--- config.mk ---
export PLATFORM = ihp-sg13g2
export DESIGN_NAME = vga_timing_gen
export DESIGN_NICKNAME = d
export VERILOG_FILES = /design/src/rtl/vga_timing_pkg.sv /design/src/rtl/vga_axis_counter.sv /design/src/rtl/vga_timing_gen.sv
export SDC_FILE = /design/constraint.sdc
export NUM_CORES = 1
export LEC_CHECK = 0
export BUFFER_PORTS_ARGS = -buffer_cell sg13g2_buf_2
export CAP_MARGIN = 20
export CORE_MARGIN = 24
export CORE_UTILIZATION = 59
export CTS_CLUSTER_SIZE = 5
export DETAILED_ROUTE_END_ITERATION = 10
export PLACE_DENSITY_LB_ADDON = 0.15
export SYNTH_ARGS = -nofsm -noshare
export SYNTH_HDL_FRONTEND = slang
export SYNTH_HIERARCHICAL = 1
export SYNTH_SLANG_ARGS = --single-unit
export TNS_END_PERCENT = 1
--- constraint.sdc ---
create_clock -name clk -period 5.34 [get_ports clk]
set_input_delay 0.534 -clock clk [delete_from_list [all_inputs] [get_ports clk]]
set_output_delay 0.534 -clock clk [all_outputs]
set_load 0.005 [all_outputs]
--- src/rtl/vga_timing_pkg.sv ---
// Shared constants for the VGA raster timing generator.
// Provides the 640x480@60 and 320x240 half-rate mode presets, the sync
// polarity constants and a counter width helper.
package vga_timing_pkg;

  // Sync polarity: the level that the sync output drives while it is active.
  localparam logic SYNC_ACTIVE_LOW  = 1'b0;
  localparam logic SYNC_ACTIVE_HIGH = 1'b1;

  // 640x480@60, 25.175 MHz pixel clock, 800x525 total raster.
  localparam int VGA640_H_ACTIVE = 640;
  localparam int VGA640_H_FP     = 16;
  localparam int VGA640_H_SYNC   = 96;
  localparam int VGA640_H_BP     = 48;
  localparam int VGA640_V_ACTIVE = 480;
  localparam int VGA640_V_FP     = 10;
  localparam int VGA640_V_SYNC   = 2;
  localparam int VGA640_V_BP     = 33;
  localparam int VGA640_CLK_DIV  = 1;

  // 320x240 at half pixel rate, 400x262 total raster.
  localparam int QVGA_H_ACTIVE = 320;
  localparam int QVGA_H_FP     = 8;
  localparam int QVGA_H_SYNC   = 48;
  localparam int QVGA_H_BP     = 24;
  localparam int QVGA_V_ACTIVE = 240;
  localparam int QVGA_V_FP     = 5;
  localparam int QVGA_V_SYNC   = 1;
  localparam int QVGA_V_BP     = 16;
  localparam int QVGA_CLK_DIV  = 2;

  // Bits needed to hold 0..total-1; never narrower than one bit.
  function automatic int cnt_width(input int total);
    return (total <= 2) ? 1 : $clog2(total);
  endfunction

endpackage

--- src/rtl/vga_axis_counter.sv ---
// One raster axis: position counter with wrap, blank and sync decode.
// Blank and sync are registered from the value the counter is about to
// take, so they always line up with the registered count.
module vga_axis_counter
  import vga_timing_pkg::*;
#(
  parameter int   ACTIVE = 640,
  parameter int   FP     = 16,
  parameter int   SYNC   = 96,
  parameter int   BP     = 48,
  parameter logic POL    = SYNC_ACTIVE_LOW,
  localparam int  TOTAL  = ACTIVE + FP + SYNC + BP,
  localparam int  W      = cnt_width(TOTAL)
) (
  input  logic         clk,
  input  logic         rst,
  input  logic         inc,
  output logic [W-1:0] cnt,
  output logic [W-1:0] cnt_nxt,
  output logic         wrap,
  output logic         blank,
  output logic         blank_nxt,
  output logic         sync
);

  // One extra bit so the sync end bound can equal TOTAL when BP is zero.
  localparam logic [W-1:0] LAST       = W'(TOTAL - 1);
  localparam logic [W:0]   ACT_E      = (W+1)'(ACTIVE);
  localparam logic [W:0]   SYNC_BEG_E = (W+1)'(ACTIVE + FP);
  localparam logic [W:0]   SYNC_END_E = (W+1)'(ACTIVE + FP + SYNC);

  logic sync_nxt;

  // Next count, wrap strobe and decode of the next count.
  always_comb begin
    wrap      = inc && (cnt == LAST);
    cnt_nxt   = cnt;
    if (inc) begin
      cnt_nxt = (cnt == LAST) ? '0 : cnt + 1'b1;
    end
    blank_nxt = ({1'b0, cnt_nxt} >= ACT_E);
    sync_nxt  = ({1'b0, cnt_nxt} >= SYNC_BEG_E) && ({1'b0, cnt_nxt} < SYNC_END_E);
  end

  // Count and decoded outputs advance together, only on an increment.
  always_ff @(posedge clk or posedge rst) begin
    if (rst) begin
      cnt   <= '0;
      blank <= 1'b0;
      sync  <= ~POL;
    end else if (inc) begin
      cnt   <= cnt_nxt;
      blank <= blank_nxt;
      sync  <= sync_nxt ? POL : ~POL;
    end
  end

endmodule

--- src/rtl/vga_timing_gen.sv ---
// VGA raster timing generator: pixel clock divider, horizontal and vertical
// counters, sync/blank decode, pixel coordinates and line/frame pulses.
// Optional feature: define VGA_LINE_IRQ_EN to enable the line compare pulse
// on line_irq; otherwise line_cmp is ignored and line_irq is tied low.
// All outputs are registered and change only on a pixel tick, decoded from
// the counter value being loaded, so every output matches x/y with no lag.
module vga_timing_gen
  import vga_timing_pkg::*;
#(
  parameter int   H_ACTIVE  = VGA640_H_ACTIVE,
  parameter int   H_FP      = VGA640_H_FP,
  parameter int   H_SYNC    = VGA640_H_SYNC,
  parameter int   H_BP      = VGA640_H_BP,
  parameter int   V_ACTIVE  = VGA640_V_ACTIVE,
  parameter int   V_FP      = VGA640_V_FP,
  parameter int   V_SYNC    = VGA640_V_SYNC,
  parameter int   V_BP      = VGA640_V_BP,
  parameter logic HSYNC_POL = SYNC_ACTIVE_LOW,
  parameter logic VSYNC_POL = SYNC_ACTIVE_LOW,
  parameter int   CLK_DIV   = VGA640_CLK_DIV,
  localparam int  H_TOTAL   = H_ACTIVE + H_FP + H_SYNC + H_BP,
  localparam int  V_TOTAL   = V_ACTIVE + V_FP + V_SYNC + V_BP,
  localparam int  HW        = cnt_width(H_TOTAL),
  localparam int  VW        = cnt_width(V_TOTAL)
) (
  input  logic          clk,
  input  logic          rst,
  input  logic          en,
  output logic          hsync,
  output logic          vsync,
  output logic          hblank,
  output logic          vblank,
  output logic          active,
  output logic [HW-1:0] x,
  output logic [VW-1:0] y,
  output logic          line_start,
  output logic          frame_start,
  input  logic [VW-1:0] line_cmp,
  output logic          line_irq
);

  localparam int            DW       = cnt_width(CLK_DIV);
  localparam logic [DW-1:0] DIV_LAST = DW'(CLK_DIV - 1);

  logic [DW-1:0] div_cnt;
  logic          tick;
  logic          h_wrap;
  logic [HW-1:0] h_nxt;
  logic [VW-1:0] v_nxt;
  logic          h_blank_nxt;
  logic          v_blank_nxt;
  logic          v_wrap_unused;
  logic          h_zero_nxt;
  logic          v_zero_nxt;

  assign tick       = en && (div_cnt == DIV_LAST);
  assign h_zero_nxt = (h_nxt == '0);
  assign v_zero_nxt = (v_nxt == '0);

  // Pixel clock divider: one tick every CLK_DIV enabled cycles.
  always_ff @(posedge clk or posedge rst) begin
    if (rst) begin
      div_cnt <= '0;
    end else if (en) begin
      div_cnt <= tick ? '0 : div_cnt + 1'b1;
    end
  end

  vga_axis_counter #(
    .ACTIVE (H_ACTIVE),
    .FP     (H_FP),
    .SYNC   (H_SYNC),
    .BP     (H_BP),
    .POL    (HSYNC_POL)
  ) u_h_axis (
    .clk       (clk),
    .rst       (rst),
    .inc       (tick),
    .cnt       (x),
    .cnt_nxt   (h_nxt),
    .wrap      (h_wrap),
    .blank     (hblank),
    .blank_nxt (h_blank_nxt),
    .sync      (hsync)
  );

  vga_axis_counter #(
    .ACTIVE (V_ACTIVE),
    .FP     (V_FP),
    .SYNC   (V_SYNC),
    .BP     (V_BP),
    .POL    (VSYNC_POL)
  ) u_v_axis (
    .clk       (clk),
    .rst       (rst),
    .inc       (h_wrap),
    .cnt       (y),
    .cnt_nxt   (v_nxt),
    .wrap      (v_wrap_unused),
    .blank     (vblank),
    .blank_nxt (v_blank_nxt),
    .sync      (vsync)
  );

  // Active and line/frame pulses; reset value suppresses the pulses so the
  // first frame_start appears on the first wrap back to (0,0).
  always_ff @(posedge clk or posedge rst) begin
    if (rst) begin
      active      <= 1'b1;
      line_start  <= 1'b0;
      frame_start <= 1'b0;
    end else if (tick) begin
      active      <= ~h_blank_nxt & ~v_blank_nxt;
      line_start  <= h_zero_nxt;
      frame_start <= h_zero_nxt & v_zero_nxt;
    end
  end

`ifdef VGA_LINE_IRQ_EN
  // Line compare pulse: line_cmp is sampled on the tick that enters column 0.
  always_ff @(posedge clk or posedge rst) begin
    if (rst) begin
      line_irq <= 1'b0;
    end else if (tick) begin
      line_irq <= h_zero_nxt && (v_nxt == line_cmp);
    end
  end
`else
  logic unused_line_cmp;
  assign unused_line_cmp = ^line_cmp;
  assign line_irq        = 1'b0;
`endif

endmodule

=== Yosys cells after proc, flatten, opt, wreduce, memory -nomap -nowiden ===
Cells that the tools add are included.

* Register bits: 28
* Input port bits: 13
* Output and inout bits: 28
* Logic and storage cells: 39

* $add $sub $neg: 3
* $lt $le $gt $ge: 6
* Eq/ne operators: 2
* Muxes and demuxes: 7
* Bitwise gates (word level): 5
* Reduce and logical (&&, ||, !) cells: 6

{| class="wikitable"
|+ Operators with widths
! cell !! count
|-
| $mux 10 || 4
|-
| $add 10x1->10 const B || 2
|-
| $eq 10x10->1 const B || 2
|-
| $ge 10x10->1 const B || 2
|-
| $ge 10x9->1 const B || 2
|-
| $logic_not 10->1 || 2
|-
| $lt 10x10->1 const B || 1
|-
| $lt 10x9->1 const B || 1
|-
| $logic_and 1x1->1 || 4
|-
| $mux 1 || 3
|-
| $not 1->1 || 3
|-
| $and 1x1->1 || 2
|-
| $add 1x1->1 const B || 1
|}

=== Logic depth before layout (Yosys ltp) ===
Gate-level depths: netlist of run 1.

* Word-level depth: 7
* Mapped depth: 15
* Mapped depth without buffers: 12

=== Hierarchy ===
The synthesis of run 1 kept the hierarchy.

{| class="wikitable"
|+ By module, submodules not included
! module !! instances !! cells each !! area an instance (sq um) !! sequential area each (sq um)
|-
| vga_axis_counter at u_h_axis || 1 || 79 || 1389.8 || 587.9
|-
| vga_axis_counter at u_v_axis || 1 || 71 || 1242.9 || 587.9
|-
| vga_timing_gen || 1 || 24 || 393.7 || 196.0
|}

=== Worst setup path before layout of run 1 ===
No wires, ideal clock.

* Path type: input port to flip-flop
* From: input port en
* To: register frame_start
* Library setup time: 129 ps
* Data arrival time: 2494 ps
* Data required time: 5211 ps
* Path slack: 2718 ps
* Stages: 15
* Path buffers: 3
* Cell sequence: nor2b_2 > buf_8 > nand4_1 > buf_4 > or2_1 > buf_4 > nor2_1 > and3_1 > nand3_1 > nor3_1 > nand2_1 > xnor2_1 > nor4_1 > nand3_1 > o21ai_1

* Word-level cells in the longest chain between the ends: 5
* Elaborated cells between the ends (all ways): 7
* Classes of those cells: 2 x mux; 1 x bitwise; 4 x reduce/logical

{| class="wikitable"
|+ RTL lines
! element !! RTL line !! RTL
|-
| start, declared || vga_timing_gen.sv:28 || <nowiki>input logic en,</nowiki>
|-
| $logic_and 1x1->1 || vga_timing_gen.sv:56 || <nowiki>assign tick = en && (div_cnt == DIV_LAST);</nowiki>
|-
| $logic_and 1x1->1 || vga_axis_counter.sv:36 || <nowiki>wrap = inc && (cnt == LAST);</nowiki>
|-
| via h_wrap || vga_timing_gen.sv:47 || <nowiki>logic h_wrap;</nowiki>
|-
| $mux 10 || vga_axis_counter.sv:38 || <nowiki>if (inc) begin</nowiki>
|-
| via v_nxt[7] || vga_timing_gen.sv:49 || <nowiki>logic [VW-1:0] v_nxt;</nowiki>
|-
| $logic_not 10->1 || vga_timing_gen.sv:58 || <nowiki>assign v_zero_nxt = (v_nxt == '0);</nowiki>
|-
| $and 1x1->1 || vga_timing_gen.sv:115 || <nowiki>frame_start <= h_zero_nxt & v_zero_nxt;</nowiki>
|-
| end signal, assigned || vga_timing_gen.sv:115 ||
|-
| end, declared || vga_timing_gen.sv:37 || <nowiki>output logic frame_start,</nowiki>
|}

The timed path passes the listed nets, and every way through them passes these cells.
A chain may end at the register's enable or synchronous reset.

=== Final worst setup path of run 1 ===
* From: input port en
* To: register frame_start

* Word-level cells in the longest chain between the ends: 5
* Elaborated cells between the ends (all ways): 7
* Classes of those cells: 2 x mux; 1 x bitwise; 4 x reduce/logical

{| class="wikitable"
|+ RTL lines
! element !! RTL line !! RTL
|-
| $logic_and 1x1->1 || vga_timing_gen.sv:56 ||
|-
| via tick || vga_timing_gen.sv:46 || <nowiki>logic tick;</nowiki>
|-
| $logic_and 1x1->1 || vga_axis_counter.sv:36 ||
|-
| via h_wrap || vga_timing_gen.sv:47 ||
|-
| $mux 10 || vga_axis_counter.sv:38 ||
|-
| via v_nxt[7] || vga_timing_gen.sv:49 ||
|-
| $logic_not 10->1 || vga_timing_gen.sv:58 ||
|-
| $and 1x1->1 || vga_timing_gen.sv:115 ||
|}

The timed path passes the listed nets, and every way through them passes these cells.

==> results of run 1 <==
==> cell usage after synthesis, types with 3 or more instances <==
library cell  number  area, sq um
buf_8              3        70.76
nor4_2             4        87.09
dfrbpq_1          28         1372
nor2_1            16        116.1
nand2b_1           6        54.43
buf_4              4        58.06
nor3_1             3        27.22
xnor2_1           22        319.3
xor2_1            10        145.2
a21oi_1            4        36.29
nand3_1            9        81.65
inv_1              9        48.99
nand2_1           11        79.83
mux2_1             3        54.43
or4_1              3        43.55
and3_1             3        38.10
o21ai_1           11        99.79
nor4_1             3        32.66
nand4_1            7        76.20
==> where the power goes <==
group	switching [mW]	internal, mW
registers	0.0248	0.316
clock network	0.0434	0.0347
logic	0.0449	0.0504
==> kinds of logic after synthesis <==
logic type	count (synthesis)
simple gates	74
buf+inv	17
compound gates	17
xor+xnor	32
mux	5
other cells	1
flops	28
==> per-layer routing <==
layer | vias to the layer above | global-route usage
Metal4 | 0 | 0
Metal1 | 680 | -
Metal5 | - | 0
Metal2 | 618 | 0.1301
Metal3 | 20 | 0.08536
==> final cells by class <==
cell class	count	area [sq um]
Clock buffer	5	72.58
Tie cell	1	7.258
Timing Repair Buffer	36	313.9
Multi-Input combinational cell	128	1462
Sequential cell	28	1372
Inverter	9	48.99
Fill cell	242	1589
==> state kept, by name, summed over array words and instances (netlist names) <==
register and flops:
u_h_axis/cnt 10, u_v_axis/cnt 10, active 1, div_cnt 1, frame_start 1, line_start 1, u_h_axis/blank 1, u_h_axis/sync 1
u_v_axis/blank 1, u_v_axis/sync 1
==> critical path: stages <==
cell     delay, ns
buf_2         0.06
nor2b_2       0.18
nand4_1       0.38
or2_1         0.26
nor2_1        0.15
and3_1        0.25
nand3_1       0.22
nor3_1        0.34
nand2_1       0.16
xnor2_1       0.13
nor4_1        0.16
nand3_1       0.11
o21ai_1       0.08
==> cells in the final DEF, fill, tap and decap left out <==
master / count
tielo: 1
nand4_1: 7
buf_2: 29
or2_1: 2
nand2_1: 11
nor2_1: 16
and4_1: 1
nor4_2: 4
nand2b_1: 6
nor3_1: 3
inv_1: 9
and3_1: 3
or4_1: 3
xnor2_1: 22
and2_1: 1
a221oi_1: 1
nand3b_1: 1
mux2_1: 3
nor2b_2: 1
mux2_2: 2
buf_1: 7
a21oi_2: 1
o21ai_1: 11
or3_2: 1
nor2b_1: 1
nand3_1: 9
xor2_1: 10
or2_2: 1
dfrbpq_1: 28
buf_4: 5
a21oi_1: 4
nor4_1: 3
==> metrics by stage <==
stage | area [sq um] | utilization
floorplan | 3026 | -
global placement | 3204 | 0.6585
detailed placement | 3204 | 0.6585
CTS | 3277 | 0.6734
global route | 3277 | 0.6734
finish | 3277 | 0.6734
==> how the worst max path moves through the flow <==
stage	slack (ns)	endpoint	cells past startpoint
2_1_floorplan	2.72	frame_start	15
3_3_place_gp	2.18	frame_start	13
3_5_place_dp	2.19	frame_start	13
4_1_cts	2.40	frame_start	13
5_1_grt	2.16	frame_start	13
6_report	2.40	frame_start	13
==> flow_metrics.py, run 1 <==
metrics = {
    "worst_setup_path": {
        "cp-end-kind": "flop",
        "path_max_fanout": 7,
        "r2r_slack_ns": 2.64,
        "crit_path_start": "en",
        "r2r-start": "div_cnt",
        "cp.arrival_ns": 3.02,
        "r2r_end": "frame_start",
        "r2r_cells": 12,
        "start_kind": "primary input",
        "worstSetupPathType": "in -> reg",
        "required_ns": 5.41,
    },
    "yosys": {
        "yosys.area_share.simple": 0.2440,
        "syn_area_sq_um": 3026,
        "syn_nets": 187,
        "avgSynthCellArea_sq_um": 17.39,
        "synthMuxAreaShare": 0.03118,
        "synth_xor_area_frac": 0.1535,
        "synth_flop_cell": "dfrbpq_1",
        "synth_seq_cells": 28,
        "synth_comb_area_leader": "simple AND/OR/NAND/NOR gates",
        "ys_warn_count": 5,
        "synth_compound_area_frac": 0.05456,
        "ys_seq_area_frac": 0.4532,
        "syn_inst": 174,
        "ys_types": 32,
    },
    "placement": {
        "place_inst": 202,
        "finalWeightedCongestion": 0.5234,
        "dpl.hpwl_um": 4081,
        "portBuffers": 29,
        "dp_slack_ns": 2.186,
    },
    "sta": {
        "timing.hold.ws_ns": 0.2955,
        "period_share": 0.5514,
        "fin_crit_ns": 2.945,
        "drv_fanout": 0,
        "slew_violations": 0,
        "timing.setup.tns_ns": 0,
        "fmax_mhz": 339.6,
        "maxSlewHeadroom": 0.8417,
        "setup_viol": 0,
        "tightest_slew_ns": 0.3969,
        "hold_violations": 0,
        "setup_ws_ns": 2.395,
        "rsz0062_at_grt": "no",
        "fin_skew_ns": 0.003015,
    },
    "cts": {
        "path_clk_slew_ns": 0.05,
        "cts_max_level": 2,
        "clockBufferDepth": 2,
        "cts-resized-gates": 0,
        "clock_sinks": 28,
        "root_buffer": "buf_4",
        "cts_made_buffers": 5,
        "postCtsHoldBufs": 0,
        "clock_latency_ns": 0.20,
        "cts_tree": "built",
        "cts_setup_buffers": 0,
    },
    "grt": {
        "grt_usage": 0.05258,
        "antenna_found_initial": 0,
        "grt_overflow_total": 0,
        "grt_first_pass_wirelength_um": 8395,
        "grt_max_degree": 9,
        "grt_pass1_vias": 1345,
    },
    "run_status": {
        "run_status": "finished clean",
    },
    "cells_and_area": {
        "final_nets": 222,
        "instances_no_fill": 207,
        "drive_above_1_share": 0.2126,
        "syn_to_final_growth_pct": 8.274,
        "num_antenna_cells": 0,
    },
    "power": {
        "p_leak_nw": 115.1,
        "ir_drop_v": 0.001231,
        "cellPowerDensity_nw_per_um2": 156.9,
        "p_total_uw": 514.0,
    },
    "routing": {
        "dr_total_vias": 1318,
        "firstDrtPassIters": 4,
        "routed_via_density": 6.367,
        "route.metal3.wl_um": 2465,
        "wl_per_cell_um": 24.98,
        "ant_nets": 0,
        "metal2_length_um": 2606,
        "maxUsedRoutingLayer": "Metal4",
        "wl_metal4_um": 99,
        "drt-total-wl_um": 5171,
        "route.detailed.drc": 0,
        "drtIter0Drc": 48,
    },
    "floorplanning": {
        "initial_core_util": 0.6219,
        "fp.coreArea_sq_um": 4866,
        "well_tap_count": 0,
        "die_y_um": 119.6,
        "placementRows": 18,
        "die_area_sq_um": 14310,
        "ios": 41,
        "die_width_um": 119.6,
    },
    "min_path": {
        "min_to": "u_h_axis/sync",
        "hold_path.class": "reg -> reg",
        "min_from": "u_h_axis/sync",
        "whs_path_depth": 2,
    },
    "run": {
        "timing.max_cap.violations": 0,
    },
}
No activity file was read; power rests on OpenSTA's default activity.
==> run 2, diff against run 1 <==
--- a/config.mk
+++ b/config.mk
@@ -8,7 +8,7 @@
 export BUFFER_PORTS_ARGS = -buffer_cell sg13g2_buf_2
 export CAP_MARGIN = 20
 export CORE_MARGIN = 24
-export CORE_UTILIZATION = 59
+export CORE_UTILIZATION = 49
 export CTS_CLUSTER_SIZE = 5
 export DETAILED_ROUTE_END_ITERATION = 10
 export PLACE_DENSITY_LB_ADDON = 0.15
==> constraint.sdc (replaced) <==
create_clock -name clk -period 2.7 [get_ports clk]
set_input_delay 0.27 -clock clk [delete_from_list [all_inputs] [get_ports clk]]
set_output_delay 0.27 -clock clk [all_outputs]
set_load 0.005 [all_outputs]
==> flow_metrics.py, run 2 (synthesis gave the netlist of run 1 again) <==
metrics = {
    "run_status": {
        "run_status": "finished clean",
    },
    "run": {
        "timing.max_cap.violations": 0,
    },
    "worst_setup_path": {
        "r2r-start": "u_h_axis/cnt[0]",
        "worstSetupPathType": "reg -> reg",
        "r2r_slack_ns": 0.42,
        "cp.arrival_ns": 2.34,
        "crit_top_cell": "nand3_1",
        "cp-end-kind": "flop",
        "r2r_end": "frame_start",
        "crit_chain": "nand4_1 -> or2_1 -> nor2_1 -> and3_1 -> nand3_1 -> nor3_1 -> buf_1 -> nand3_1 -> xnor2_1 -> nor2_1 -> nand3_1 -> o21ai_1",
        "r2r_cells": 12,
        "start_kind": "flop",
        "slowest_delay_ns": 0.27,
        "slowest_stage": "dfrbpq_1",
        "path_max_fanout": 7,
        "required_ns": 2.76,
    },
    "grt": {
        "grt_max_degree": 9,
        "grt.metal2_usage": 0.1113,
        "metal4_usage": 0,
        "grt_first_pass_wirelength_um": 8488,
        "grt_overflow_total": 0,
        "busiest_layer": "Metal2",
        "grt_pass1_vias": 1387,
        "grt_util_metal3": 0.08085,
        "antenna_found_initial": 0,
        "grt_usage": 0.04721,
    },
    "cts": {
        "cts_made_buffers": 5,
        "cts-resized-gates": 0,
        "clockBufferDepth": 2,
        "clock_latency_ns": 0.19,
        "path_clk_slew_ns": 0.05,
        "cts_tree": "built",
        "cts_max_level": 2,
        "cts_setup_buffers": 0,
        "root_buffer": "buf_4",
        "postCtsHoldBufs": 0,
        "clock_sinks": 28,
    },
    "power": {
        "switchingPower_uw": 226.0,
        "p_leak_nw": 175.2,
        "p_total_mw": 1.020,
        "ir_drop_v": 0.003325,
        "seqPwrFrac": 0.665,
        "p_comb_frac": 0.185,
        "p_sw_frac": 0.2215,
        "p_int_uw": 793.8,
        "cellPowerDensity_nw_per_um2": 309.2,
        "clkPwrFrac": 0.150,
    },
    "cells_and_area": {
        "regArea_sq_um": 1372,
        "nFillCells": 346,
        "top_regs": "u_h_axis/cnt x10, u_v_axis/cnt x10",
        "num_antenna_cells": 0,
        "multi_input_area_sq_um": 1462,
        "fin_util": 0.5577,
        "final_cell_mix": "buf_2, dfrbpq_1, xnor2_1",
        "final_common_cell": "buf_2",
        "final_nets": 225,
        "drive_above_1_share": 0.2095,
        "syn_to_final_growth_pct": 8.993,
    },
    "routing": {
        "wl_per_cell_um": 24.91,
        "drt-total-wl_um": 5231,
        "drtIter0Drc": 57,
        "dr_total_vias": 1319,
        "ant_nets": 0,
        "route.detailed.drc": 0,
        "routed_via_density": 6.281,
        "firstDrtPassIters": 4,
    },
    "sta": {
        "setup_viol": 0,
        "period_share": 0.8443,
        "hold_violations": 0,
        "timing.hold.ws_ns": 0.1923,
        "fin_skew_ns": 0.005336,
        "tightest_slew_ns": 0.3427,
        "drv_fanout": 0,
        "rsz0062_at_grt": "no",
        "fin_crit_ns": 2.280,
        "fmax_mhz": 438.7,
        "maxSlewHeadroom": 0.8633,
        "slew_violations": 0,
        "timing.setup.tns_ns": 0,
    },
    "floorplanning": {
        "ios": 41,
        "die_area_sq_um": 16030,
        "fp.coreArea_sq_um": 5915,
        "die_width_um": 126.6,
        "well_tap_count": 0,
        "die_y_um": 126.6,
        "initial_core_util": 0.5117,
        "placementRows": 20,
    },
    "min_path": {
        "min_from": "en",
        "hold_path.class": "in -> reg",
        "min_to": "div_cnt",
        "whs_path_depth": 2,
    },
    "placement": {
        "finalWeightedCongestion": 0.4956,
        "dpl.hpwl_um": 4204,
        "portBuffers": 29,
    },
}
-- run 2: worst max path at each step --
stage,start,to,slack (ns)
2_1_floorplan,en,frame_start,0.34
3_3_place_gp,en,frame_start,0.34
3_5_place_dp,en,frame_start,0.25
4_1_cts,u_h_axis/cnt[0],frame_start,0.38
5_1_grt,u_h_axis/cnt[0],frame_start,0.16
6_report,u_h_axis/cnt[0],frame_start,0.42
-- run 2: worst max-delay path, delay by kind of cell, from the launching register on --
kind / cells / cell delay (ns)
xor gates and xnor gates: 1 / 0.13
DFF: 1 / 0.27
buffers and inverters: 1 / 0.14
AOI/OAI and AO/OA: 1 / 0.10
and+or+nand+nor: 9 / 1.51
-- run 2: power groups by stage --
stage | Sequential [mW] | Clock, mW | Combinational, mW
finish | 0.678 | 0.153 | 0.189
global placement | 0.683 | 0 | 0.187
CTS | 0.678 | 0.159 | 0.193
global route | 0.688 | 0.171 | 0.211
detailed placement | 0.687 | 0 | 0.192
floorplan | 0.674 | 0 | 0.149
-- run 2: stage by stage --
step	worst slack, ns	area [sq um]	instances
3_5_place_dp	0.2465	3226	205
6_report	0.4204	3299	210
2_1_floorplan	0.3416	3026	174
3_3_place_gp	0.3353	3226	205
5_1_grt	0.1635	3299	210
4_1_cts	0.3837	3299	210
-- run 2: final cells by class --
type | count | area share
clock buffer | 5 | 0.02200
inverter | 9 | 0.01485
multi-input combinational | 128 | 0.4433
sequential | 28 | 0.4158
tie | 1 | 0.002200
timing repair buffer | 39 | 0.1018
-- run 2: routing by layer --
layer   wire (um)  vias up
Metal3       2533       27
Metal2       2569      604
Metal1          -      688
Metal5          0        -
Metal4        128        0
==> run 3, diff against run 2 <==
--- a/config.mk
+++ b/config.mk
@@ -8,7 +8,7 @@
 export BUFFER_PORTS_ARGS = -buffer_cell sg13g2_buf_2
 export CAP_MARGIN = 20
 export CORE_MARGIN = 24
-export CORE_UTILIZATION = 49
+export CORE_UTILIZATION = 55
 export CTS_CLUSTER_SIZE = 5
 export DETAILED_ROUTE_END_ITERATION = 10
 export PLACE_DENSITY_LB_ADDON = 0.15
==> constraint.sdc (replaced) <==
create_clock -name clk -period 2.2 [get_ports clk]
set_input_delay 0.22 -clock clk [delete_from_list [all_inputs] [get_ports clk]]
set_output_delay 0.22 -clock clk [all_outputs]
set_load 0.005 [all_outputs]
==> flow_metrics.py, run 3 (synthesis gave the netlist of run 1 again) <==
metrics = {
    "run_status": {
        "run_status": "finished clean",
    },
    "cells_and_area": {
        "top_regs": "u_h_axis/cnt x10, u_v_axis/cnt x10",
        "fin_util": 0.6631,
        "final_common_cell": "buf_2",
        "nFillCells": 265,
        "num_antenna_cells": 0,
        "drive_above_1_share": 0.2264,
        "final_cell_mix": "buf_2, dfrbpq_1, xnor2_1",
        "final_nets": 227,
        "design_area_sq_um": 3335,
        "syn_to_final_growth_pct": 10.19,
    },
    "routing": {
        "wl_per_cell_um": 25.23,
        "drtIter0Drc": 105,
        "routed_via_density": 6.165,
        "ant_nets": 0,
        "dr_total_vias": 1307,
        "firstDrtPassIters": 4,
        "route.detailed.drc": 0,
        "drt-total-wl_um": 5348,
    },
    "floorplanning": {
        "placementRows": 18,
        "ios": 41,
        "die_area_sq_um": 14930,
        "die_width_um": 122.2,
        "well_tap_count": 0,
        "die_y_um": 122.2,
        "fp.coreArea_sq_um": 5030,
        "initial_core_util": 0.6017,
    },
    "grt": {
        "grt_first_pass_wirelength_um": 8654,
        "antenna_found_initial": 0,
        "grt_usage": 0.05260,
        "grt_pass1_vias": 1400,
        "grt_max_degree": 9,
        "grt_overflow_total": 0,
    },
    "run": {
        "timing.max_cap.violations": 0,
    },
    "sta": {
        "tightest_slew_ns": 0.2921,
        "maxSlewHeadroom": 0.8835,
        "fmax_mhz": 508.8,
        "timing.setup.tns_ns": 0,
        "hold_violations": 0,
        "fin_skew_ns": 0.006798,
        "drv_fanout": 0,
        "slew_violations": 0,
        "period_share": 0.8934,
        "rsz0062_at_grt": "no",
        "fin_crit_ns": 1.966,
        "setup_viol": 0,
    },
    "cts": {
        "cts_made_buffers": 5,
        "root_buffer": "buf_4",
        "clock_sinks": 28,
        "path_clk_slew_ns": 0.05,
        "clockBufferDepth": 2,
        "postCtsHoldBufs": 0,
        "clock_latency_ns": 0.19,
        "cts_max_level": 2,
        "cts_tree": "built",
    },
    "min_path": {
        "hold_path.class": "in -> reg",
    },
    "power": {
        "cellPowerDensity_nw_per_um2": 377.4,
        "p_leak_nw": 120.0,
        "ir_drop_v": 0.004551,
    },
    "worst_setup_path": {
        "cp.arrival_ns": 2.03,
        "worstSetupPathType": "reg -> reg",
        "path_max_fanout": 7,
        "required_ns": 2.26,
        "cp-end-kind": "flop",
        "start_kind": "flop",
    },
    "placement": {
        "portBuffers": 29,
        "postPlaceCellArea_sq_um": 3248,
        "finalWeightedCongestion": 0.4962,
        "dpl.hpwl_um": 4342,
    },
}
-- run 3: cell count changes in the layout (fill, tap and decap cells not counted), sizes merged --
cell  delta
buf      +2
-- run 3: repair_timing --
action	4_1_cts	5_1_grt
gates resized for setup	0	2
endpoints found under the setup margin	0	1
setup buffers	0	0
-- run 3: metal layers --
| metal | global-route usage | routed length, um |
|---|---|---|
| Metal5 | 0 | 0 |
| Metal2 | 0.1277 | 2667 |
| Metal4 | 0 | 181 |
| Metal3 | 0.08723 | 2499 |
-- run 3: worst max-delay path, cell delays in order (launching register included) --
cell	delay [ns]
dfrbpq_1	0.26
nand4_1	0.17
or2_1	0.15
nor2_1	0.14
and3_2	0.24
nand3_1	0.13
nor3_2	0.12
buf_1	0.13
nand3_1	0.15
xnor2_1	0.13
nor2_1	0.07
nand3_1	0.07
o21ai_1	0.09
-- run 3: worst paths after layout --
| check | cells past startpoint | from | slack, ns | endpoint |
|---|---|---|---|---|
| setup / recovery | 12 | u_h_axis/cnt[1] | 0.23 | frame_start |
| hold reg to reg | 2 | u_v_axis/sync | 0.30 | u_v_axis/sync |
| min in group asynchronous | 2 | rst | 0.32 | active |
| hold / removal | 2 | en | 0.15 | div_cnt |
| max in group asynchronous | 3 | rst | 1.55 | u_h_axis/sync |
| setup reg to reg | 12 | u_h_axis/cnt[1] | 0.23 | frame_start |
-- run 3: cell type report --
cell class / count / area [sq um] / area share
inverter: 9 / 48.99 / 0.01469
sequential: 28 / 1372 / 0.4113
tie: 1 / 7.258 / 0.002176
clock buffer: 5 / 72.58 / 0.02176
multi-input combinational: 128 / 1484 / 0.4450
timing repair buffer: 41 / 350.2 / 0.1050
-- run 3: power breakdown --
part           switching (mW)  internal, mW
sequential             0.0656         0.767
combinational           0.114         0.125
clock                   0.103        0.0842
-- run 3: stage by stage --
stage | total power, mW | worst slack (ns) | hold WS (ns) | std cells
after floorplan | 1.009 | 0.002384 | 0.2634 | 174
after global placement | 1.065 | 0.1293 | 0.2736 | 207
after detailed placement | 1.081 | 0.09735 | 0.2898 | 207
after CTS | 1.262 | 0.2031 | 0.1516 | 212
after global routing | 1.316 | 0.04117 | 0.1419 | 212
final | 1.258 | 0.2344 | 0.1537 | 212
